This design was run with modified .lib files in place of the original ASAP7 PDK's. Gate delays, capacitances and power were changed (see the excerpt below), so these are not the results of the original ASAP7. The PDK's .lef, .gds and wire RC files are unchanged.

`src/rtl/fp_round_pack.sv`:
```
`default_nettype none
// ============================================================================
// Module      : fp_round_pack
// Description : Post-multiply rounding stage. Takes the unrounded multiplier
//               result, applies the selected IEEE-754 rounding mode,
//               renormalizes on rounding carry, resolves overflow, underflow
//               and special operands, and packs a single-precision word.
//               Multi-cycle FSM with valid/ready handshake on both sides.
// Revision    : 1.0 - initial release
// ============================================================================
module fp_round_pack #(
  parameter int          EXP_W = 10,
  parameter logic [31:0] QNAN  = 32'h7FC0_0000
) (
  input  logic             clk_i,
  input  logic             rstn_i,
  input  logic             in_valid_i,
  output logic             in_ready_o,
  input  logic             sign_i,
  input  logic [EXP_W-1:0] exp_i,
  input  logic [23:0]      mant_i,
  input  logic             guard_i,
  input  logic             round_i,
  input  logic             sticky_i,
  input  logic             is_nan_i,
  input  logic             is_inf_i,
  input  logic             is_zero_i,
  input  logic [1:0]       rm_i,
  output logic             out_valid_o,
  input  logic             out_ready_i,
  output logic [31:0]      y_o,
  output logic             overflow_o,
  output logic             underflow_o,
  output logic             inexact_o
);

  typedef enum logic [2:0] {
    S_IDLE  = 3'd0,
    S_ROUND = 3'd1,
    S_NORM  = 3'd2,
    S_PACK  = 3'd3,
    S_HOLD  = 3'd4
  } state_t;

  localparam logic [1:0] c_rm_rne = 2'b00;
  localparam logic [1:0] c_rm_rtz = 2'b01;
  localparam logic [1:0] c_rm_rup = 2'b10;

  // Exponent is held one bit wider than the input so the carry increment
  // can never wrap a large positive exponent into a negative one.
  localparam logic signed [EXP_W:0] c_exp_ovf = (EXP_W+1)'(255);
  localparam logic signed [EXP_W:0] c_exp_unf = '0;
  localparam logic signed [EXP_W:0] c_exp_one = (EXP_W+1)'(1);

  state_t                  state_q, state_d;
  logic                    sign_q;
  logic signed [EXP_W:0]   exp_q;
  logic [24:0]             m_q;
  logic                    g_q, r_q, s_q;
  logic                    inx_q;
  logic                    nan_q, inf_q, zero_q;
  logic [1:0]              rm_q;
  logic                    out_valid_q;
  logic [31:0]             y_q;
  logic                    ovf_q, unf_q, inxo_q;

  logic                    w_inx;
  logic                    w_inc;
  logic [31:0]             y_d;
  logic                    ovf_d, unf_d, inxo_d;

  assign in_ready_o  = (state_q == S_IDLE);
  assign out_valid_o = out_valid_q;
  assign y_o         = y_q;
  assign overflow_o  = ovf_q;
  assign underflow_o = unf_q;
  assign inexact_o   = inxo_q;

  // State register; reset in any state returns to IDLE and aborts the operation.
  always_ff @(posedge clk_i or negedge rstn_i) begin
    if (!rstn_i) state_q <= S_IDLE;
    else         state_q <= state_d;
  end

  // Next-state logic: one pass through the pipeline, then wait for the consumer.
  always_comb begin
    state_d = state_q;
    case (state_q)
      S_IDLE:  if (in_valid_i) state_d = S_ROUND;
      S_ROUND: state_d = S_NORM;
      S_NORM:  state_d = S_PACK;
      S_PACK:  state_d = S_HOLD;
      S_HOLD:  if (out_ready_i) state_d = S_IDLE;
      default: state_d = S_IDLE;
    endcase
  end

  // Rounding increment from the latched guard/round/sticky bits and mode.
  always_comb begin
    w_inx = g_q | r_q | s_q;
    case (rm_q)
      c_rm_rne: w_inc = g_q & (r_q | s_q | m_q[0]);
      c_rm_rtz: w_inc = 1'b0;
      c_rm_rup: w_inc = ~sign_q & w_inx;
      default:  w_inc = sign_q & w_inx;
    endcase
  end

  // Result selection in priority order: NaN, Inf, zero, overflow, underflow, normal.
  always_comb begin
    y_d    = {sign_q, exp_q[7:0], m_q[22:0]};
    ovf_d  = 1'b0;
    unf_d  = 1'b0;
    inxo_d = inx_q;
    if (nan_q) begin
      y_d    = QNAN;
      inxo_d = 1'b0;
    end else if (inf_q) begin
      y_d    = {sign_q, 8'hFF, 23'h0};
      inxo_d = 1'b0;
    end else if (zero_q) begin
      y_d    = {sign_q, 31'h0};
      inxo_d = 1'b0;
    end else if (exp_q >= c_exp_ovf) begin
      ovf_d  = 1'b1;
      inxo_d = 1'b1;
      case (rm_q)
        c_rm_rne: y_d = {sign_q, 8'hFF, 23'h0};
        c_rm_rtz: y_d = {sign_q, 8'hFE, 23'h7FFFFF};
        c_rm_rup: y_d = sign_q ? {1'b1, 8'hFE, 23'h7FFFFF} : {1'b0, 8'hFF, 23'h0};
        default:  y_d = sign_q ? {1'b1, 8'hFF, 23'h0} : {1'b0, 8'hFE, 23'h7FFFFF};
      endcase
    end else if (exp_q <= c_exp_unf) begin
      y_d    = {sign_q, 31'h0};
      unf_d  = 1'b1;
      inxo_d = 1'b1;
    end
  end

  // Datapath: latch operand, round, renormalize, register packed result.
  always_ff @(posedge clk_i or negedge rstn_i) begin
    if (!rstn_i) begin
      sign_q      <= 1'b0;
      exp_q       <= '0;
      m_q         <= '0;
      g_q         <= 1'b0;
      r_q         <= 1'b0;
      s_q         <= 1'b0;
      inx_q       <= 1'b0;
      nan_q       <= 1'b0;
      inf_q       <= 1'b0;
      zero_q      <= 1'b0;
      rm_q        <= 2'b00;
      out_valid_q <= 1'b0;
      y_q         <= '0;
      ovf_q       <= 1'b0;
      unf_q       <= 1'b0;
      inxo_q      <= 1'b0;
    end else begin
      case (state_q)
        S_IDLE: begin
          if (in_valid_i) begin
            sign_q <= sign_i;
            exp_q  <= {exp_i[EXP_W-1], exp_i};
            m_q    <= {1'b0, mant_i};
            g_q    <= guard_i;
            r_q    <= round_i;
            s_q    <= sticky_i;
            nan_q  <= is_nan_i;
            inf_q  <= is_inf_i;
            zero_q <= is_zero_i;
            rm_q   <= rm_i;
          end
        end
        S_ROUND: begin
          inx_q <= w_inx;
          m_q   <= m_q + {24'h0, w_inc};
        end
        S_NORM: begin
          if (m_q[24]) begin
            m_q   <= m_q >> 1;
            exp_q <= exp_q + c_exp_one;
          end
        end
        S_PACK: begin
          y_q         <= y_d;
          ovf_q       <= ovf_d;
          unf_q       <= unf_d;
          inxo_q      <= inxo_d;
          out_valid_q <= 1'b1;
        end
        S_HOLD: begin
          if (out_ready_i) out_valid_q <= 1'b0;
        end
        default: out_valid_q <= 1'b0;
      endcase
    end
  end

endmodule
`default_nettype wire
```
`config.mk`:
```
export PLATFORM = asap7
export DESIGN_NAME = fp_round_pack
export DESIGN_NICKNAME = d
export VERILOG_FILES = /design/src/rtl/fp_round_pack.sv
export SDC_FILE = /design/constraint.sdc
export NUM_CORES = 1
export LEC_CHECK = 0
export BC_NLDM_LIB_FILES = /design/modified/asap7sc7p5t_AO_RVT_FF_nldm_211120.lib /design/modified/asap7sc7p5t_INVBUF_RVT_FF_nldm_220122.lib /design/modified/asap7sc7p5t_OA_RVT_FF_nldm_211120.lib /design/modified/asap7sc7p5t_SIMPLE_RVT_FF_nldm_211120.lib /design/modified/asap7sc7p5t_SEQ_RVT_FF_nldm_220123.lib
export BUFFER_PORTS_ARGS = -buffer_cell BUFx2_ASAP7_75t_R
export CAP_MARGIN = 0
export CORE_ASPECT_RATIO = 1.2
export CORE_UTILIZATION = 50
export CORNER = BC
export DETAILED_ROUTE_END_ITERATION = 10
export GPL_TIMING_DRIVEN = 1
export PLACE_DENSITY_LB_ADDON = 0.25
export SLEW_MARGIN = 20
export SYNTH_ARGS = -nofsm -noshare
export SYNTH_HDL_FRONTEND = slang
export SYNTH_SLANG_ARGS = --single-unit
```
`constraint.sdc`:
```
# times in ps, capacitances in fF
create_clock -name clk_i -period 280 [get_ports clk_i]
set_input_delay 28 -clock clk_i [delete_from_list [all_inputs] [get_ports clk_i]]
set_output_delay 28 -clock clk_i [all_outputs]
set_load 0.5 [all_outputs]
```
`asap7_excerpts/config.mk`:
```
# From asap7/config.mk (excerpt)
# A value set with ?= is a default, which the design's own settings replace.
export DONT_USE_CELLS          = *x1p*_ASAP7* *xp*_ASAP7*
export DONT_USE_CELLS          += SDF* ICG*
export IO_PLACER_H             ?= M4
export IO_PLACER_V             ?= M5
export MIN_ROUTING_LAYER       ?= M2
export MIN_CLK_ROUTING_LAYER   ?= M4
export MAX_ROUTING_LAYER       ?= M7
```
`asap7_excerpts/tech.lef`:
```
# From asap7/lef/asap7_tech_1x_201209.lef (excerpt)
LAYER M1
  TYPE ROUTING ;
  DIRECTION VERTICAL ;
  PITCH 0.036 ;
  WIDTH 0.018 ;
END M1
LAYER M2
  TYPE ROUTING ;
  DIRECTION HORIZONTAL ;
  WIDTH 0.018 ;
  PITCH 0.045 0.036 ;
END M2
LAYER M3
  TYPE ROUTING ;
  DIRECTION VERTICAL ;
  PITCH 0.036 ;
  WIDTH 0.018 ;
END M3
LAYER M4
  TYPE ROUTING ;
  DIRECTION HORIZONTAL ;
  PITCH 0.048 ;
  WIDTH 0.024 ;
END M4
LAYER M5
  TYPE ROUTING ;
  DIRECTION VERTICAL ;
  PITCH 0.048 ;
  WIDTH 0.024 ;
END M5
LAYER M6
  TYPE ROUTING ;
  DIRECTION HORIZONTAL ;
  PITCH 0.064 ;
  WIDTH 0.032 ;
END M6
LAYER M7
  TYPE ROUTING ;
  DIRECTION VERTICAL ;
  PITCH 0.064 ;
  WIDTH 0.032 ;
  TYPE ROUTING ;
  DIRECTION VERTICAL ;
END M7
# From asap7/lef/asap7sc7p5t_28_R_1x_220121a.lef (excerpt)
SITE asap7sc7p5t
  CLASS CORE ;
  SIZE 0.054 BY 0.270 ;
END asap7sc7p5t
```
`asap7_excerpts/setRC.tcl`:
```
# From asap7/setRC.tcl (excerpt)
# Resistance in kohm and capacitance in fF, per um of wire. Final timing uses extracted values instead.
set_layer_rc -layer M2 -resistance 4.62311E-02 -capacitance 1.84542E-01
set_layer_rc -layer M3 -resistance 3.63251E-02 -capacitance 1.53955E-01
set_layer_rc -layer M4 -resistance 2.03083E-02 -capacitance 1.89434E-01
set_layer_rc -layer M5 -resistance 1.93005E-02 -capacitance 1.71593E-01
set_layer_rc -layer M6 -resistance 1.18619E-02 -capacitance 1.76146E-01
set_layer_rc -layer M7 -resistance 1.25311E-02 -capacitance 1.47030E-01
set_wire_rc -signal -resistance 3.23151E-02 -capacitance 1.73323E-01
set_wire_rc -clock -resistance 5.13971E-02 -capacitance 1.44549E-01
```
`asap7_excerpts/modified/cells.lib`:
```
/* Modified .lib (not the original ASAP7 values) */
/* Excerpt of the modified library that the flow read. It holds, for a selection of cell families,
   the type with the most instances after synthesis of run 1. It also covers part of the worst setup
   path after synthesis of run 1. Some of that path's arcs have their delay table, with only the
   index points near the path's slews and loads. Where several tables fit an arc's edges, the
   slowest sets its delay; tables that set no delay on this path are left out. Further tables are
   examples, with their first few index points only. Units and nominal conditions, the same in each
   file, are given once. Everything else is left out. */
/* /design/modified/asap7sc7p5t_AO_RVT_FF_nldm_211120.lib (modified) */
library (asap7sc7p5t_AO_RVT_FF_nldm_211120) {
  delay_model : table_lookup;
  capacitive_load_unit (1,ff);
  leakage_power_unit : "1pW";
  time_unit : "1ps";
  voltage_unit : "1V";
  nom_voltage : 0.77;
  lu_table_template (delay_template_7x7_x1) {
    variable_1 : input_net_transition;
    variable_2 : total_output_net_capacitance;
  }
  power_lut_template (power_template_7x7_x1) {
    variable_1 : input_transition_time;
    variable_2 : total_output_net_capacitance;
  }
  cell (AO21x1_ASAP7_75t_R) {
    area : 0.08748;
    leakage_power () {
      value : 72.9934;
    }
    pin (Y) {
      direction : output;
      function : "(A1 * A2) + (B)";
      timing () {
        related_pin : "A1";
        timing_sense : positive_unate;
        timing_type : combinational;
        cell_rise (delay_template_7x7_x1) {
          index_1 ("5, 10");
          index_2 ("0.72, 1.44");
          values ( \
            "11.4441, 13.5553", \
            "12.259, 14.3736" \
          );
        }
      }
      internal_power () {
        related_pin : "B";
        when : "(!A1 * !A2)";
        rise_power (power_template_7x7_x1) {
          index_1 ("5, 10");
          index_2 ("0.72, 1.44, 2.88");
          values ( \
            "0.125809, 0.131727, 0.13686", \
            "0.119768, 0.124638, 0.129951" \
          );
        }
      }
    }
    pin (A1) {
      direction : input;
      capacitance : 0.607608;
      rise_capacitance : 0.607608;
      fall_capacitance : 0.599365;
    }
    pin (A2) {
      direction : input;
      capacitance : 0.62149;
      rise_capacitance : 0.62149;
      fall_capacitance : 0.621321;
    }
    pin (B) {
      direction : input;
      capacitance : 0.621774;
      rise_capacitance : 0.614282;
      fall_capacitance : 0.621774;
    }
  }
}
/* /design/modified/asap7sc7p5t_INVBUF_RVT_FF_nldm_220122.lib (modified) */
library (asap7sc7p5t_INVBUF_RVT_FF_nldm_211120) {
  lu_table_template (delay_template_7x7_x1) {
    variable_1 : input_net_transition;
    variable_2 : total_output_net_capacitance;
  }
  power_lut_template (power_template_7x7_x1) {
    variable_1 : input_transition_time;
    variable_2 : total_output_net_capacitance;
  }
  cell (BUFx2_ASAP7_75t_R) {
    area : 0.0729;
    leakage_power () {
      value : 108.723;
    }
    pin (Y) {
      direction : output;
      function : "A";
    }
    pin (A) {
      direction : input;
      capacitance : 0.571272;
      rise_capacitance : 0.571272;
      fall_capacitance : 0.570939;
    }
  }
  cell (BUFx3_ASAP7_75t_R) {
    area : 0.08748;
    pin (Y) {
      direction : output;
      function : "A";
      timing () {
        related_pin : "A";
        timing_sense : positive_unate;
        timing_type : combinational;
        cell_fall (delay_template_7x7_x1) {
          index_1 ("5, 10, 20");
          index_2 ("5.76, 11.52");
          values ( \
            "10.2313, 13.2059", \
            "11.2284, 14.2042", \
            "13.1415, 16.1252" \
          );
        }
      }
    }
    pin (A) {
      direction : input;
      capacitance : 0.686578;
      rise_capacitance : 0.686432;
      fall_capacitance : 0.686578;
    }
  }
  cell (INVx1_ASAP7_75t_R) {
    area : 0.04374;
    leakage_power () {
      value : 31.6377;
    }
    pin (Y) {
      direction : output;
      function : "!A";
      timing () {
        related_pin : "A";
        timing_sense : negative_unate;
        timing_type : combinational;
        cell_rise (delay_template_7x7_x1) {
          index_1 ("5, 10, 20");
          index_2 ("0.72, 1.44, 2.88");
          values ( \
            "5.14806, 7.10554, 10.9386", \
            "6.61307, 8.77241, 12.5882", \
            "8.68634, 11.5546, 16.0743" \
          );
        }
      }
      internal_power () {
        related_pin : "A";
        rise_power (power_template_7x7_x1) {
          index_1 ("5, 10, 20");
          index_2 ("0.72, 1.44, 2.88");
          values ( \
            "0.118647, 0.122195, 0.125107", \
            "0.114236, 0.116372, 0.118533", \
            "0.115777, 0.116611, 0.117308" \
          );
        }
      }
    }
    pin (A) {
      direction : input;
      capacitance : 0.656367;
      rise_capacitance : 0.656331;
      fall_capacitance : 0.656367;
    }
  }
}
/* /design/modified/asap7sc7p5t_OA_RVT_FF_nldm_211120.lib (modified) */
library (asap7sc7p5t_OA_RVT_FF_nldm_211120) {
  lu_table_template (delay_template_7x7_x1) {
    variable_1 : input_net_transition;
    variable_2 : total_output_net_capacitance;
  }
  cell (OA21x2_ASAP7_75t_R) {
    area : 0.10206;
    leakage_power () {
      value : 175.222;
    }
    pin (Y) {
      direction : output;
      function : "(A1 * B) + (A2 * B)";
    }
    pin (A1) {
      direction : input;
      capacitance : 0.816231;
      rise_capacitance : 0.805358;
      fall_capacitance : 0.816231;
    }
    pin (A2) {
      direction : input;
      capacitance : 0.856007;
      rise_capacitance : 0.856007;
      fall_capacitance : 0.855916;
    }
    pin (B) {
      direction : input;
      capacitance : 0.839944;
      rise_capacitance : 0.839944;
      fall_capacitance : 0.830613;
    }
  }
  cell (OAI21x1_ASAP7_75t_R) {
    area : 0.11664;
    pin (Y) {
      direction : output;
      function : "(!A1 * !A2) + (!B)";
      timing () {
        related_pin : "B";
        timing_sense : negative_unate;
        timing_type : combinational;
        when : "(!A1 * A2)";
        cell_rise (delay_template_7x7_x1) {
          index_1 ("10, 20, 40");
          index_2 ("0.72, 1.44");
          values ( \
            "3.63533, 4.45883", \
            "4.7308, 5.8509", \
            "6.21784, 7.741" \
          );
        }
      }
    }
    pin (A1) {
      direction : input;
      capacitance : 1.63576;
      rise_capacitance : 1.63576;
      fall_capacitance : 1.61689;
    }
    pin (A2) {
      direction : input;
      capacitance : 1.42417;
      rise_capacitance : 1.42245;
      fall_capacitance : 1.42417;
    }
    pin (B) {
      direction : input;
      capacitance : 1.82013;
      rise_capacitance : 1.81932;
      fall_capacitance : 1.82013;
    }
  }
}
/* /design/modified/asap7sc7p5t_SIMPLE_RVT_FF_nldm_211120.lib (modified) */
library (asap7sc7p5t_SIMPLE_RVT_FF_nldm_250407) {
  lu_table_template (delay_template_7x7) {
    variable_1 : input_net_transition;
    variable_2 : total_output_net_capacitance;
  }
  cell (AND2x2_ASAP7_75t_R) {
    area : 0.08748;
    cell_leakage_power : 93.2173;
    leakage_power () {
      value : 93.2173;
    }
    pin (Y) {
      direction : output;
      function : "(A * B)";
      timing () {
        related_pin : "A";
        timing_sense : positive_unate;
        timing_type : combinational;
        cell_fall (delay_template_7x7) {
          index_1 ("20, 40, 80");
          index_2 ("1.44, 2.88, 5.76");
          values ( \
            "15.2581, 16.9963, 19.9561", \
            "19.3128, 21.1277, 24.152", \
            "25.0558, 27.0221, 30.1644" \
          );
        }
      }
    }
    pin (A) {
      direction : input;
      capacitance : 0.531595;
      rise_capacitance : 0.531595;
      fall_capacitance : 0.520982;
    }
    pin (B) {
      direction : input;
      capacitance : 0.54239;
      rise_capacitance : 0.541571;
      fall_capacitance : 0.54239;
    }
  }
  cell (NAND2x1_ASAP7_75t_R) {
    area : 0.08748;
    cell_leakage_power : 94.1994;
    leakage_power () {
      value : 94.1994;
    }
    pin (Y) {
      direction : output;
      function : "(!A) + (!B)";
      timing () {
        related_pin : "A";
        timing_sense : negative_unate;
        timing_type : combinational;
        cell_rise (delay_template_7x7) {
          index_1 ("5, 10");
          index_2 ("0.72, 1.44, 2.88");
          values ( \
            "5.04071, 6.34218, 8.87204", \
            "6.10609, 7.41533, 9.96242" \
          );
        }
      }
    }
    pin (A) {
      direction : input;
      capacitance : 1.15451;
      rise_capacitance : 1.15451;
      fall_capacitance : 1.11848;
    }
    pin (B) {
      direction : input;
      capacitance : 1.15619;
      rise_capacitance : 1.15447;
      fall_capacitance : 1.15619;
    }
  }
  cell (NOR2x1_ASAP7_75t_R) {
    area : 0.08748;
    cell_leakage_power : 34.8634;
    leakage_power () {
      value : 34.8634;
    }
    pin (Y) {
      direction : output;
      function : "(!A * !B)";
      timing () {
        related_pin : "A";
        timing_sense : negative_unate;
        timing_type : combinational;
        cell_rise (delay_template_7x7) {
          index_1 ("5, 10");
          index_2 ("0.72, 1.44, 2.88");
          values ( \
            "3.91273, 5.00209, 7.13275", \
            "4.61554, 5.73967, 7.88099" \
          );
        }
      }
    }
    pin (A) {
      direction : input;
      capacitance : 1.14391;
      rise_capacitance : 1.10539;
      fall_capacitance : 1.14391;
    }
    pin (B) {
      direction : input;
      capacitance : 1.1594;
      rise_capacitance : 1.1594;
      fall_capacitance : 1.15734;
    }
  }
  cell (OR3x1_ASAP7_75t_R) {
    area : 0.08748;
    cell_leakage_power : 53.1489;
    leakage_power () {
      value : 53.1489;
    }
    pin (Y) {
      direction : output;
      function : "(A) + (B) + (C)";
    }
    pin (A) {
      direction : input;
      capacitance : 0.62101;
      rise_capacitance : 0.62101;
      fall_capacitance : 0.619844;
    }
    pin (B) {
      direction : input;
      capacitance : 0.582528;
      rise_capacitance : 0.571387;
      fall_capacitance : 0.582528;
    }
    pin (C) {
      direction : input;
      capacitance : 0.613955;
      rise_capacitance : 0.601505;
      fall_capacitance : 0.613955;
    }
  }
  cell (OR4x1_ASAP7_75t_R) {
    area : 0.10206;
    pin (Y) {
      direction : output;
      function : "(A) + (B) + (C) + (D)";
      timing () {
        related_pin : "B";
        timing_sense : positive_unate;
        timing_type : combinational;
        cell_fall (delay_template_7x7) {
          index_1 ("10, 20");
          index_2 ("2.88, 5.76, 11.52");
          values ( \
            "27.7456, 34.5568, 46.699", \
            "29.582, 36.4001, 48.5484" \
          );
        }
      }
      timing () {
        related_pin : "C";
        timing_sense : positive_unate;
        timing_type : combinational;
        cell_fall (delay_template_7x7) {
          index_1 ("10, 20, 40, 80");
          index_2 ("0.72, 1.44, 2.88");
          values ( \
            "22.2778, 24.7452, 28.7956", \
            "23.7974, 26.2617, 30.3123", \
            "26.3561, 28.9135, 33.0149", \
            "30.3511, 32.9751, 37.2093" \
          );
        }
      }
    }
    pin (A) {
      direction : input;
      capacitance : 0.624084;
      rise_capacitance : 0.624084;
      fall_capacitance : 0.622611;
    }
    pin (B) {
      direction : input;
      capacitance : 0.582963;
      rise_capacitance : 0.572037;
      fall_capacitance : 0.582963;
    }
    pin (C) {
      direction : input;
      capacitance : 0.581717;
      rise_capacitance : 0.569683;
      fall_capacitance : 0.581717;
    }
    pin (D) {
      direction : input;
      capacitance : 0.598921;
      rise_capacitance : 0.585836;
      fall_capacitance : 0.598921;
    }
  }
  cell (OR5x1_ASAP7_75t_R) {
    area : 0.11664;
    pin (Y) {
      direction : output;
      function : "(A) + (B) + (C) + (D) + (E)";
      timing () {
        related_pin : "C";
        timing_sense : positive_unate;
        timing_type : combinational;
        cell_fall (delay_template_7x7) {
          index_1 ("10, 20, 40");
          index_2 ("1.44, 2.88");
          values ( \
            "29.1176, 33.5481", \
            "30.6587, 35.0871", \
            "33.5145, 37.9747" \
          );
        }
      }
    }
    pin (A) {
      direction : input;
      capacitance : 0.538973;
      rise_capacitance : 0.538973;
      fall_capacitance : 0.537164;
    }
    pin (B) {
      direction : input;
      capacitance : 0.496354;
      rise_capacitance : 0.48553;
      fall_capacitance : 0.496354;
    }
    pin (C) {
      direction : input;
      capacitance : 0.49445;
      rise_capacitance : 0.483101;
      fall_capacitance : 0.49445;
    }
    pin (D) {
      direction : input;
      capacitance : 0.494836;
      rise_capacitance : 0.482605;
      fall_capacitance : 0.494836;
    }
    pin (E) {
      direction : input;
      capacitance : 0.533567;
      rise_capacitance : 0.520556;
      fall_capacitance : 0.533567;
    }
  }
  cell (TIEHIx1_ASAP7_75t_R) {
    area : 0.04374;
    cell_leakage_power : 0.89944;
    leakage_power () {
      value : 0.89944;
    }
    pin (H) {
      direction : output;
      function : "1";
    }
  }
  cell (XOR2x2_ASAP7_75t_R) {
    area : 0.16038;
    cell_leakage_power : 214.499;
    leakage_power () {
      value : 214.499;
    }
    pin (Y) {
      direction : output;
      function : "(A * !B) + (!A * B)";
      timing () {
        related_pin : "A";
        timing_sense : non_unate;
        timing_type : combinational;
        cell_rise (delay_template_7x7) {
          index_1 ("5, 10, 20");
          index_2 ("1.44, 2.88");
          values ( \
            "14.7867, 16.4416", \
            "15.7259, 17.3835", \
            "17.3595, 19.0184" \
          );
        }
      }
    }
    pin (A) {
      direction : input;
      capacitance : 1.05558;
      rise_capacitance : 0.973842;
      fall_capacitance : 1.05558;
    }
    pin (B) {
      direction : input;
      capacitance : 1.14664;
      rise_capacitance : 1.14664;
      fall_capacitance : 1.13971;
    }
  }
}
/* /design/modified/asap7sc7p5t_SEQ_RVT_FF_nldm_220123.lib (modified) */
library (asap7sc7p5t_SEQ_RVT_FF_nldm_220123) {
  lu_table_template (delay_template_7x7) {
    variable_1 : input_net_transition;
    variable_2 : total_output_net_capacitance;
  }
  power_lut_template (passive_power_template_7x1) {
    variable_1 : input_transition_time;
  }
  cell (DFFASRHQNx1_ASAP7_75t_R) {
    area : 0.37908;
    leakage_power () {
      value : 230.712;
    }
    pin (QN) {
      direction : output;
      function : "IQN";
      timing () {
        related_pin : "CLK";
        timing_sense : non_unate;
        timing_type : rising_edge;
        cell_fall (delay_template_7x7) {
          index_1 ("5, 10, 20");
          index_2 ("1.44, 2.88, 5.76");
          values ( \
            "26.2865, 30.3918, 36.6534", \
            "27.2856, 31.3914, 37.6512", \
            "29.103, 33.2144, 39.4745" \
          );
        }
      }
    }
    pin (CLK) {
      direction : input;
      capacitance : 0.613845;
      rise_capacitance : 0.613845;
      fall_capacitance : 0.613609;
      internal_power () {
        when : "(!D * !RESETN * !SETN * !QN)";
        rise_power (passive_power_template_7x1) {
          index_1 ("5, 10");
          values ( \
            "0.311085, 0.306584" \
          );
        }
      }
    }
    pin (D) {
      direction : input;
      capacitance : 0.760583;
      rise_capacitance : 0.760583;
      fall_capacitance : 0.757023;
    }
    pin (RESETN) {
      direction : input;
      capacitance : 0.979549;
      rise_capacitance : 0.979549;
      fall_capacitance : 0.97637;
    }
    pin (SETN) {
      direction : input;
      capacitance : 1.42064;
      rise_capacitance : 1.41777;
      fall_capacitance : 1.42064;
    }
    ff (IQN,IQNN) {
      clear : "!SETN";
      clocked_on : "CLK";
      next_state : "!D";
      preset : "!RESETN";
    }
  }
}
```
Results with the modified .lib:
== Word-level counts from Yosys, hierarchy flattened ==
Cells that the tools add are included.
Operators by class
  reduce and logical (&&, ||, !) cells: 11
  bitwise logic cells: 9
  $lt $le $gt $ge: 2
  add/subtract/negate cells: 2
  mux-type cells: 34
  equality and inequality tests: 9
Operators with widths (count)
  32-bit 2-to-1 mux: 6
  32-bit one-hot mux with 3 select lines: 1
  25-bit one-hot mux with 3 select lines: 1
  31-bit 2-to-1 mux: 1
  25-bit by 1-bit adder with 25-bit output: 1
  25-bit 2-to-1 mux: 1
  24-bit 2-to-1 mux: 1
  11-bit 2-to-1 mux: 2
  11-bit one-hot mux with 2 select lines: 1
  1-bit 2-to-1 mux: 15
  3-bit one-hot mux with 5 select lines: 1
  11-bit by 2-bit adder with 11-bit output, second input constant: 1
  11-bit by 9-bit greater-or-equal comparator with 1-bit output, second input constant: 1
  11-bit by 1-bit less-or-equal comparator with 1-bit output, second input constant: 1
  2-bit AND reduction: 4
  3-bit by 2-bit equality test with 1-bit output, second input constant: 2
  3-bit 2-to-1 mux: 2
  2-bit != test, second input constant: 3
  1-bit one-hot mux with 3 select lines: 2
  3-bit AND reduction: 2
  1-bit OR: 4
  1-bit AND: 3
  3-bit by 1-bit equality test with 1-bit output, second input constant: 1
  3-bit equality test, second input constant: 1
  other kinds (8): 9
Word-level totals
  input bits: 47
  register bits after elaboration: 85
  word-level logic and storage cells: 85
  output and inout bits: 37

== Logic depth before layout (Yosys ltp) ==
Gate-level depths: netlist of run 1.
  depth after elaboration: 6
  depth in mapped cells: 8
  depth with buffers taken out: 5

== Worst setup path after synthesis of run 1 ==
No wires, ideal clock.
  path type: register -> register
  from: register m_q[2]
  to: register m_q[24]
  clock period less this slack: 164.2 ps
  arrival time: 154.7 ps
  stages on the path, launching flop included: 7
  slack: 115.8 ps
  path buffers: 1
  data required time: 270.4 ps
  setup time: 9.6 ps
  cells stage by stage: DFFASRHQNx1 OR4x1 OR4x1 AND2x2 BUFx3 OR5x1 OAI21x1
On the way
  cells in the longest elaborated chain, start to end: 2
Ends and longest elaborated chain
  start, declared: line 58  | logic [24:0] m_q;
  start signal, assigned: line 165  | m_q <= {1'b0, mant_i};
  start signal, assigned: line 177  | m_q <= m_q + {24'h0, w_inc};
  start signal, assigned: line 181  | m_q <= m_q >> 1;
  25-bit by 1-bit adder with 25-bit output: line 177
  25-bit one-hot mux with 3 select lines: line 160  | case (state_q)
No other way between the ends.
A chain may end at the register's enable or synchronous reset.

== Worst setup path after layout of run 1 ==
  from: register state_q[1]
  to: register m_q[11]
On the way
  cells in the longest elaborated chain, start to end: 3
  elaborated cells on any way between the ends: 8
Ends and longest elaborated chain
  start, declared: line 55  | state_t state_q, state_d;
  start signal, assigned: line 82  | else state_q <= state_d;
  3-bit by 2-bit equality test with 1-bit output, or another cell as far along: line 160
  2-bit != test (no line) / 3-bit nonzero test (equally long branches)
  3-bit AND reduction (no line)
Parallel ways exist; a longest one is shown, timed or not.

== The excerpt's cells in the synthesized netlist of run 1 ==
Instances and area
  DFFASRHQNx1: count 85, total area 32.222 um2
  INVx1: count 75, total area 3.280 um2
  AO21x1: count 54, total area 4.724 um2
  BUFx2: count 33, total area 2.406 um2
  OA21x2: count 30, total area 3.062 um2
  NOR2x1: count 24, total area 2.100 um2
  OR3x1: count 23, total area 2.012 um2
  OR4x1: count 18, total area 1.837 um2
  OAI21x1: count 17, total area 1.983 um2
  NAND2x1: count 15, total area 1.312 um2
  AND2x2: count 12, total area 1.050 um2
  BUFx3: count 7, total area 0.612 um2
  OR5x1: count 6, total area 0.700 um2
  XOR2x2: count 2, total area 0.321 um2
  TIEHIx1: count 1, total area 0.044 um2
  types not in the excerpt (25): count 147, total area 19.464 um2
  total: count 549, total area 77.128 um2

== Worst setup path after synthesis of run 1, arc by arc ==
No wires, ideal clock.
Launch
  path type: register -> register
  launch clock arrival: 0.0 ps
Arcs
  DFFASRHQNx1: arc CLK to QN, edges rise to fall, input slew 0.0 ps, fanout 5, load 4.68 fF, cell delay 33.3 ps, arrival at the output 33.3 ps
  OR4x1: arc C to Y, edges fall to fall, input slew 23.0 ps, fanout 2, load 1.17 fF, cell delay 25.7 ps, arrival at the output 59.0 ps
  OR4x1: arc B to Y, edges fall to fall, input slew 10.6 ps, fanout 4, load 3.45 fF, cell delay 29.2 ps, arrival at the output 88.2 ps
  AND2x2: arc A to Y, edges fall to fall, input slew 20.1 ps, fanout 7, load 4.70 fF, cell delay 18.9 ps, arrival at the output 107.1 ps
  BUFx3: arc A to Y, edges fall to fall, input slew 11.6 ps, fanout 10, load 8.44 fF, cell delay 12.9 ps, arrival at the output 120.1 ps
  OR5x1: arc C to Y, edges fall to fall, input slew 10.6 ps, fanout 1, load 1.82 fF, cell delay 30.4 ps, arrival at the output 150.4 ps
  OAI21x1: arc B to Y, edges fall to rise, input slew 14.8 ps, fanout 1, load 0.76 fF, cell delay 4.2 ps, arrival at the output 154.7 ps
End of the path
  arrival time: 154.7 ps
  data required time: 270.4 ps
  slack: 115.8 ps

Results with the modified .lib:
==> impl_metrics.tcl, run 1 <==
set metrics [dict create \
    hold_class "input port to register" \
    arrival_ps 233 \
    fmax_mhz 4857 \
    setup_viol 0 \
    place_congestion 0.5475 \
    numCtsBuffers 9 \
    die_x_um 13.34 \
    drt_first_iter_violations 126 \
    switchingPower_mw 1.299 \
    wl_m2_um 593 \
    portBuffers 83 \
    cp_data_required_time_ps 307 \
    p_leak_nw 42.77 \
    m3_length_mm 1.002 \
    intPower_mw 1.537 \
    first_global_vias 5631 \
    cap_violations 0 \
    core_um2 152.4 \
    grt_max_degree 51 \
    synth_top_area_cell "DFFASRHQNx1" \
    dieArea_um2 208.1 \
    status "complete, no violations" \
    synth_top_area_share_pct 41.78 \
    ant_nets 0 \
    fillers 802 \
    path_class "register to register" \
    track_usage_pct 10.92 \
    syn-cell-area_um2 77.13 \
    avgSynthCellArea_um2 0.1405 \
    skew_ps 3.321 \
    cts_root_buffer "BUFx4" \
    vias 6067 \
    wl_m4_um 182 \
    multiInputGateArea_um2 38.27 \
    clockPowerShare_pct 9.8 \
    timing.hold.ws_ps 6.068 \
    ys_warn_count 1 \
    drt_first_pass_iters 4 \
    cts_resized 0 \
    slew_viol_final 0 \
    cts_setup_buffers 0 \
    cts_sinks 85 \
    drive_above_1_share_pct 27.50 \
    final_hold_viol_count 0 \
    drc 0 \
    tightestPinTransition_ps 115.3 \
    antennaDiodeCount 0 \
    syn_to_final_growth_pct 14.33 \
    synthDistinctLibCells 40 \
    overflow 0 \
    clk_latency_ps 32 \
    htree_levels 3 \
    cts_tree "done" \
    p_comb_share_pct 56.4 \
    synth_seq_cells 85 \
    die_h_um 15.60 \
    setup-tns-final_ps 0 \
    routedWlPerCell_um 2.340 \
    fin_nets 734 \
    ir_drop_mv 14.37 \
    yosysSeqAreaShare_pct 41.78 \
    period_needed_ps 205.9 \
    io-pin-count 84 \
    grt_setup_unrepaired "no" \
    p_seq_share_pct 33.8 \
    syn_inst 549 \
    cp_max_fo 16 \
    fin_crit_sh_pct 73.53 \
    startpoint_type "register" \
    final-seq-area_um2 32.22 \
    start_util_pct 50.62 \
    rows 50 \
    critPathCaptureType "register" \
    grt_first_pass_wirelength_mm 2.881 \
    synthTopCellsByArea "DFFASRHQNx1 42%, AO21x1 6.1%, AO221x1 5.7%, INVx1 4.3%, OA21x2 4.0%" \
    clk_pin_slew_worst_paths_ps 16 \
    hpwl_mm 1.383 \
    cts_hold_buf 0 \
    ctsLongestPathBuffers 2 \
    slew_headroom_pct 63.96 \
    switching_share_pct 45.81 \
    power.total_mw 2.836 \
    drt-total-wl_mm 1.851 \
    drt-vias-per-instance 7.670 \
    p_per_area_mw_per_mm2 32170 \
]
[layout make-up]
cell class,count,share of cell area [%]
tap,100,3.307
inverter,75,3.720
sequential,85,36.54
clock inverter,6,0.6448
clock buffer,9,1.042
timing repair buffer,85,7.126
tie,85,4.216
multi-input combinational,346,43.40
[sequential cells by signal, summed over array words and instances (netlist names)]
register	cells
y_o	32
m_q	25
exp_q	11
state_q	3
rm_q	2
g_q	1
inexact_o	1
inf_q	1
inx_q	1
nan_q	1
out_valid_o	1
overflow_o	1
r_q	1
s_q	1
sign_q	1
underflow_o	1
zero_q	1
[per-stage QoR]
stage | instances | area (um^2) | setup WS [ps] | util [%]
after floorplan | 633 | 80.80 | 115.8 | -
after global placement | 776 | 86.69 | 83.01 | 56.90
after detailed placement | 776 | 86.69 | 80.43 | 56.90
after CTS | 791 | 88.18 | 78.61 | 57.88
after global routing | 791 | 88.18 | 71.56 | 57.88
final | 791 | 88.18 | 74.13 | 57.88
[Yosys cell counts (all sizes together)]
cell       number
OA211          15
OA21           30
OAI21          17
OAI22           4
NOR2           24
NAND3           1
TIEHI           1
AO32            3
AO22           15
AOI221          3
AND5            1
OA222           5
NOR3            3
AOI21           7
XOR2            2
AND4            8
AND2           12
NAND2          15
AO31            1
DFFASRHQN      85
AOI22          13
AO21           55
OR4            20
AND3            9
BUF            42
AO221          30
OR3            23
OR2            15
AOI211          2
XNOR2           1
INV            75
AO222           2
AO211           2
OR5             6
OA22            2
[worst paths after layout]
check | endpoint | slack (ps) | startpoint | depth (start not counted)
hold reg to reg | y_o[30]$_DFFE_PN0P_ | 28 | y_o[30]$_DFFE_PN0P_ | 1
max in group asynchronous | exp_q[3]$_DFFE_PN0P_ | 218 | rstn_i | 2
hold / removal | exp_q[4]$_DFFE_PN0P_ | 6 | exp_i[4] | 3
min in group asynchronous | m_q[22]$_DFFE_PN0P_ | 10 | rstn_i | 1
setup reg to reg | m_q[11]$_DFFE_PN0P_ | 74 | state_q[1]$_DFFE_PN0P_ | 5
setup / recovery | m_q[11]$_DFFE_PN0P_ | 74 | state_q[1]$_DFFE_PN0P_ | 5
[routing by layer]
layer | share of wire (%) | up-vias | GRT usage, %
M7 | 0 | - | 0
M2 | 32 | 3350 | 21.86
M5 | 3.9 | 0 | 3.716
M1 | - | 2188 | -
M4 | 9.8 | 69 | 3.033
M3 | 54 | 460 | 24.45
M6 | 0 | 0 | 0
[power groups by stage]
stage / Combinational [mW] / Clock, mW / Sequential [mW]
after global routing: 1.66 / 0.292 / 0.973
after detailed placement: 1.58 / 0 / 0.964
after CTS: 1.59 / 0.280 / 0.954
after floorplan: 1.47 / 0 / 0.862
after global placement: 1.56 / 0 / 0.960
final: 1.60 / 0.279 / 0.957
[cells in the final DEF (no fill, tap or decap), types with 4 or more instances in the layout]
cell type	n
AO221x1	30
OA21x2	30
AND3x1	9
AO21x1	54
NAND2x1	15
TIEHIx1	85
OR3x1	23
OR2x2	14
OR4x1	18
OA211x2	15
OR5x1	6
OAI22x1	4
OA222x2	5
AOI22x1	13
NOR2x1	24
BUFx4	9
AOI21x1	7
AND2x2	12
AO22x1	15
INVx1	75
AND4x1	8
OAI21x1	17
DFFASRHQNx1	85
BUFx2	83
[worst max-delay path: stages (launching register included)]
cell         delay, ps
DFFASRHQNx1         51
NAND2x1             20
AO21x1              50
OAI21x1             36
AO21x1              24
OR3x1               18
[kinds of logic (layout without fill, tap and decap cells)]
family,Yosys count,after routing,synth area share (%)
buf+inv,117,175,8.544
xor+xnor,3,3,0.6238
other cells,1,85,0.05671
compound gates,206,206,32.14
simple gates,137,137,16.86
flops,85,85,41.78
Power figures use the tool's default switching activity.
==> run 2, diff against run 1 <==
--- a/config.mk
+++ b/config.mk
@@ -5,6 +5,7 @@
 export SDC_FILE = /design/constraint.sdc
 export NUM_CORES = 1
 export LEC_CHECK = 0
+export ABC_AREA = 1
 export BC_NLDM_LIB_FILES = /design/modified/asap7sc7p5t_AO_RVT_FF_nldm_211120.lib /design/modified/asap7sc7p5t_INVBUF_RVT_FF_nldm_220122.lib /design/modified/asap7sc7p5t_OA_RVT_FF_nldm_211120.lib /design/modified/asap7sc7p5t_SIMPLE_RVT_FF_nldm_211120.lib /design/modified/asap7sc7p5t_SEQ_RVT_FF_nldm_220123.lib
 export BUFFER_PORTS_ARGS = -buffer_cell BUFx2_ASAP7_75t_R
 export CAP_MARGIN = 0
==> constraint.sdc (replaced) <==
# times in ps, capacitances in fF
create_clock -name clk_i -period 190 [get_ports clk_i]
set_input_delay 19 -clock clk_i [delete_from_list [all_inputs] [get_ports clk_i]]
set_output_delay 19 -clock clk_i [all_outputs]
set_load 0.5 [all_outputs]
Results with the modified .lib:
==> impl_metrics.tcl, run 2 <==
set metrics [dict create \
    wl_m2_um 605 \
    cts_sinks 85 \
    synth_seq_cells 85 \
    fin_crit_sh_pct 88.47 \
    clk_latency_ps 30 \
    routedWlPerCell_um 1.839 \
    rows 53 \
    intPower_mw 2.486 \
    core_um2 170.8 \
    syn-cell-area_um2 86.40 \
    synth_top_area_share_pct 37.29 \
    vias 6053 \
    p_per_area_mw_per_mm2 50850 \
    slowest_delay_ps 39 \
    clk_pin_slew_worst_paths_ps 14 \
    status "complete, no violations" \
    grt_setup_unrepaired "no" \
    synthTopCellsByCount "106 x INVx1, 96 x NOR2x1, 85 x DFFASRHQNx1" \
    switchingPower_mw 2.580 \
    setup-tns-final_ps 0 \
    start_util_pct 50.59 \
    ys_dominant_reg_cell "DFFASRHQNx1" \
    slew_viol_final 0 \
    critPathCaptureType "register" \
    cts_resized 0 \
    drt_first_iter_violations 130 \
    synthDistinctLibCells 38 \
    drc 0 \
    async_flop_share_pct 100.0 \
    grt_first_pass_wirelength_mm 2.834 \
    p_leak_nw 55.48 \
    placed_area_um2 97.16 \
    hold_class "input port to register" \
    tightestPinTransition_ps 142.0 \
    largest_reg_flops 32 \
    synth_top_area_cell "DFFASRHQNx1" \
    numCtsBuffers 9 \
    cts_tree "done" \
    drt-vias-per-instance 6.412 \
    arrival_ps 188 \
    ys_warn_count 1 \
    syn_to_final_growth_pct 15.29 \
    m3_length_um 955 \
    yosysMostFrequentCell "INVx1" \
    synthTopCellsByArea "DFFASRHQNx1 37%, NOR2x1 9.7%, OAI21x1 7.2%, NAND2x1 7.0%, INVx1 5.4%" \
    yosysSeqAreaShare_pct 37.29 \
    portBuffers 83 \
    first_global_vias 6103 \
    die_h_um 16.40 \
    fillers 961 \
    switching_share_pct 50.93 \
    antennaDiodeCount 0 \
    period_needed_ps 168.1 \
    fin_nets 880 \
    ir_drop_mv 13.31 \
    place_congestion 0.5447 \
    ant_nets 0 \
    cp_data_required_time_ps 210 \
    p_seq_share_pct 27.6 \
    path_class "register to register" \
    hpwl_mm 1.320 \
    overflow 0 \
    drt-total-wl_mm 1.736 \
    fin_area_um2 99.61 \
    dieArea_um2 229.6 \
    crit_chain "NOR2x2 -> AND3x2 -> NAND2x2 -> OAI21x1 -> NAND2x2 -> NOR2x2 -> AOI21x1 -> OAI21x1" \
    htree_levels 3 \
    p_comb_share_pct 64.0 \
    grt_max_degree 86 \
    startpoint_type "register" \
    cts_root_buffer "BUFx4" \
    layout_common_cells "106 x INVx1, 96 x NOR2x1, 95 x BUFx2" \
    ctsLongestPathBuffers 2 \
    syn_inst 662 \
    avgSynthCellArea_um2 0.1305 \
    cp_max_fo 23 \
    skew_ps 2.514 \
    track_usage_pct 9.551 \
    setup_viol 0 \
    io-pin-count 84 \
    final_hold_viol_count 0 \
    die_x_um 14 \
    layout_commonest_cell "INVx1" \
    drt_first_pass_iters 3 \
    drive_above_1_share_pct 26.13 \
    wl_m4_um 122 \
    fmax_mhz 5949 \
    critPathSlowestCell "DFFASRHQNx1" \
    cap_violations 0 \
    slew_headroom_pct 55.61 \
    clockPowerShare_pct 8.4 \
]
[run 2: power groups by stage]
stage | Sequential (mW) | Combinational, mW | Clock, mW
2_1_floorplan | 1.32 | 3.02 | 0
3_3_place_gp | 1.41 | 3.21 | 0
3_5_place_dp | 1.41 | 3.24 | 0
4_1_cts | 1.40 | 3.25 | 0.429
5_1_grt | 1.42 | 3.39 | 0.446
6_report | 1.40 | 3.24 | 0.424
[run 2: per-layer routing]
metal	track usage [%]	vias up	part of all wire (%)
M4	2.173	62	7.0
M2	19.39	3352	35
M7	0	-	0
M6	0	0	0
M5	2.478	0	3.1
M3	22.09	271	55
M1	-	2368	-
[run 2: worst max-delay path, delay by kind of cell, from the launching register on]
kind / cells / cell delay, ps
DFF: 1 / 39
AOI/OAI and AO/OA: 3 / 35
and+or+nand+nor: 5 / 69
[run 2: logic make-up after synthesis]
group,Yosys count,synth area share (%)
buffers and inverters,152,10.61
XOR/XNOR,5,0.9450
AO/OA/AOI/OAI,181,24.10
AND/OR/NAND/NOR,238,27.00
other,1,0.05062
flip-flops,85,37.29
[run 2: repair_timing]
action / 4_1_cts / 5_1_grt
hold buffers: 10 / 2
setup buffers: 0 / 0
endpoints found under the hold margin: 10 / 3
[run 2: per-stage QoR]
step | std cells | util [%] | setup slack, ps | hold WS, ps | power [mW]
2_1_floorplan | 746 | - | 54.42 | 8.013 | 4.346
3_3_place_gp | 916 | 56.89 | 30.49 | 25.08 | 4.615
3_5_place_dp | 916 | 56.89 | 27.36 | 25.37 | 4.649
4_1_cts | 942 | 58.24 | 25.70 | 0.3347 | 5.079
5_1_grt | 944 | 58.33 | 15.16 | 0.2544 | 5.256
6_report | 944 | 58.33 | 21.92 | 1.805 | 5.066
[run 2: layout make-up]
class / count / area, um^2 / share of cell area, %
tie cells: 85 / 3.718 / 3.732
clock inverters: 4 / 0.3499 / 0.3513
flip-flops and latches: 85 / 32.22 / 32.35
multi-input cells: 424 / 44.96 / 45.14
repair buffers: 110 / 8.529 / 8.563
well taps: 106 / 3.091 / 3.103
inverters: 118 / 5.511 / 5.533
clock buffers: 12 / 1.225 / 1.230
[run 2: path summary, 6_finish.rpt]
check                                 startpoint               endpoint  slack [ps]  depth (start not counted)
hold / removal                          is_inf_i      inf_q$_DFFE_PN0P_           2                          2
setup / recovery            exp_q[0]$_DFFE_PN0P_    y_o[10]$_DFFE_PN0P_          22                          8
hold reg to reg            inexact_o$_DFFE_PN0P_  inexact_o$_DFFE_PN0P_          25                          1
setup reg to reg            exp_q[0]$_DFFE_PN0P_    y_o[10]$_DFFE_PN0P_          22                          8
max in group asynchronous                 rstn_i    m_q[19]$_DFFE_PN0P_         140                          3
min in group asynchronous                 rstn_i  exp_q[10]$_DFFE_PN0P_           4                          3
==> run 3, diff against run 2 <==
--- a/config.mk
+++ b/config.mk
@@ -15,6 +15,7 @@
 export DETAILED_ROUTE_END_ITERATION = 10
 export GPL_TIMING_DRIVEN = 1
 export PLACE_DENSITY_LB_ADDON = 0.25
+export RECOVER_POWER = 50
 export SLEW_MARGIN = 20
 export SYNTH_ARGS = -nofsm -noshare
 export SYNTH_HDL_FRONTEND = slang
Results with the modified .lib:
==> impl_metrics.tcl, run 3 (same netlist as run 2, synthesis figures left out) <==
set metrics [dict create \
    cts_root_buffer "BUFx4" \
    drt_first_iter_violations 130 \
    cts_sinks 85 \
    ir_drop_mv 13.32 \
    arrival_ps 188 \
    setup_viol 0 \
    fin_nets 880 \
    cts_tree "done" \
    portBuffers 83 \
    period_needed_ps 168.1 \
    track_usage_pct 9.551 \
    overflow 0 \
    placed_area_um2 97.16 \
    layout_commonest_cell "INVx1" \
    startpoint_type "register" \
    htree_levels 3 \
    place_congestion 0.5447 \
    largest_reg_flops 32 \
    drt-vias-per-instance 6.414 \
    fin_area_um2 99.54 \
    status "finished with violations" \
    hpwl_mm 1.320 \
    cap_violations 1 \
    p_leak_nw 55.37 \
    clk_latency_ps 30 \
    cp_max_fo 23 \
    ant_nets 0 \
    cts_resized 0 \
    rows 53 \
    p_per_area_mw_per_mm2 50900 \
    io-pin-count 84 \
    antennaDiodeCount 0 \
    clk_pin_slew_worst_paths_ps 14 \
    numCtsBuffers 9 \
    cp_data_required_time_ps 210 \
    skew_ps 2.514 \
    syn_to_final_growth_pct 15.20 \
    grt_setup_unrepaired "no" \
    vias 6055 \
    drc 0 \
    start_util_pct 50.59 \
    slowest_delay_ps 39 \
    die_h_um 16.40 \
    critPathCaptureType "register" \
    core_um2 170.8 \
    routedWlPerCell_um 1.839 \
    fin_crit_sh_pct 88.47 \
    drt-total-wl_mm 1.736 \
    dieArea_um2 229.6 \
    drt_first_pass_iters 3 \
    timing.hold.ws_ps 1.805 \
    die_x_um 14 \
    crit_chain "NOR2x2 -> AND3x2 -> NAND2x2 -> OAI21x1 -> NAND2x2 -> NOR2x2 -> AOI21x1 -> OAI21x1" \
    cp_num_buf_inv 0 \
    violations "capacitance limit" \
    setup-tns-final_ps 0 \
    fmax_mhz 5949 \
    first_global_vias 6103 \
    slew_viol_final 0 \
    grt_max_degree 86 \
    grt_first_pass_wirelength_mm 2.834 \
    cts_setup_buffers 0 \
    critPathSlowestCell "DFFASRHQNx1" \
    ctsLongestPathBuffers 2 \
    final_hold_viol_count 0 \
    hold_class "input port to register" \
    slew_headroom_pct 24.78 \
    crit_family "simple AND/OR/NAND/NOR gates" \
    tightestPinTransition_ps 240.7 \
    layout_common_cells "106 x INVx1, 96 x NOR2x1, 96 x BUFx2" \
    path_class "register to register" \
    drive_above_1_share_pct 26.13 \
]
## run 3: changes by cell type in the layout (fill, tap and decap cells not counted)
cell	delta
BUFx2	+1
BUFx6f	-1
## run 3: final timing paths
check	depth (start not counted)	start	slack, ps	endpoint
max	8	exp_q[0]$_DFFE_PN0P_	22	y_o[10]$_DFFE_PN0P_
min reg2reg	1	inexact_o$_DFFE_PN0P_	25	inexact_o$_DFFE_PN0P_
max in group asynchronous	3	rstn_i	92	m_q[19]$_DFFE_PN0P_
max reg2reg	8	exp_q[0]$_DFFE_PN0P_	22	y_o[10]$_DFFE_PN0P_
min in group asynchronous	3	rstn_i	42	exp_q[10]$_DFFE_PN0P_
min	2	is_inf_i	2	inf_q$_DFFE_PN0P_
## run 3: metal layers
| layer | GRT usage, % | vias up | wire [um] |
|---|---|---|---|
| M7 | 0 | - | 0 |
| M6 | 0 | 0 | 0 |
| M5 | 2.478 | 0 | 54 |
| M4 | 2.173 | 62 | 122 |
| M3 | 22.09 | 271 | 955 |
| M2 | 19.39 | 3354 | 605 |
| M1 | - | 2368 | - |
## run 3: stage by stage
stage	instances	util [%]	power (mW)	setup WS, ps
2_1_floorplan	746	-	4.346	54.42
5_1_grt	944	58.29	5.256	15.16
3_3_place_gp	916	56.89	4.615	30.49
4_1_cts	942	58.24	5.079	25.70
3_5_place_dp	916	56.89	4.649	27.36
6_report	944	58.29	5.066	21.92
## run 3: what timing repair did
| action | in CTS | in global routing |
|---|---|---|
| setup endpoints to repair | 0 | 0 |
| hold buffers | 10 | 2 |
| hold endpoints to repair | 10 | 3 |
## run 3: report_power, final
group | internal (mW) | switching (mW) | leakage, nW | total (mW)
Clock | 0.150 | 0.274 | 1.39 | 0.424
Combinational | 1.30 | 1.94 | 42.3 | 3.24
Sequential | 1.04 | 0.364 | 11.6 | 1.40
Total | 2.49 | 2.58 | 55.4 | 5.07
## run 3: area by class of cell
type,instances,area [um^2]
well taps,106,3.091
tie cells,85,3.718
clock inverters,4,0.3499
repair buffers,110,8.456
multi-input cells,424,44.96
inverters,118,5.511
fillers,961,71.24
clock buffers,12,1.225
flip-flops and latches,85,32.22
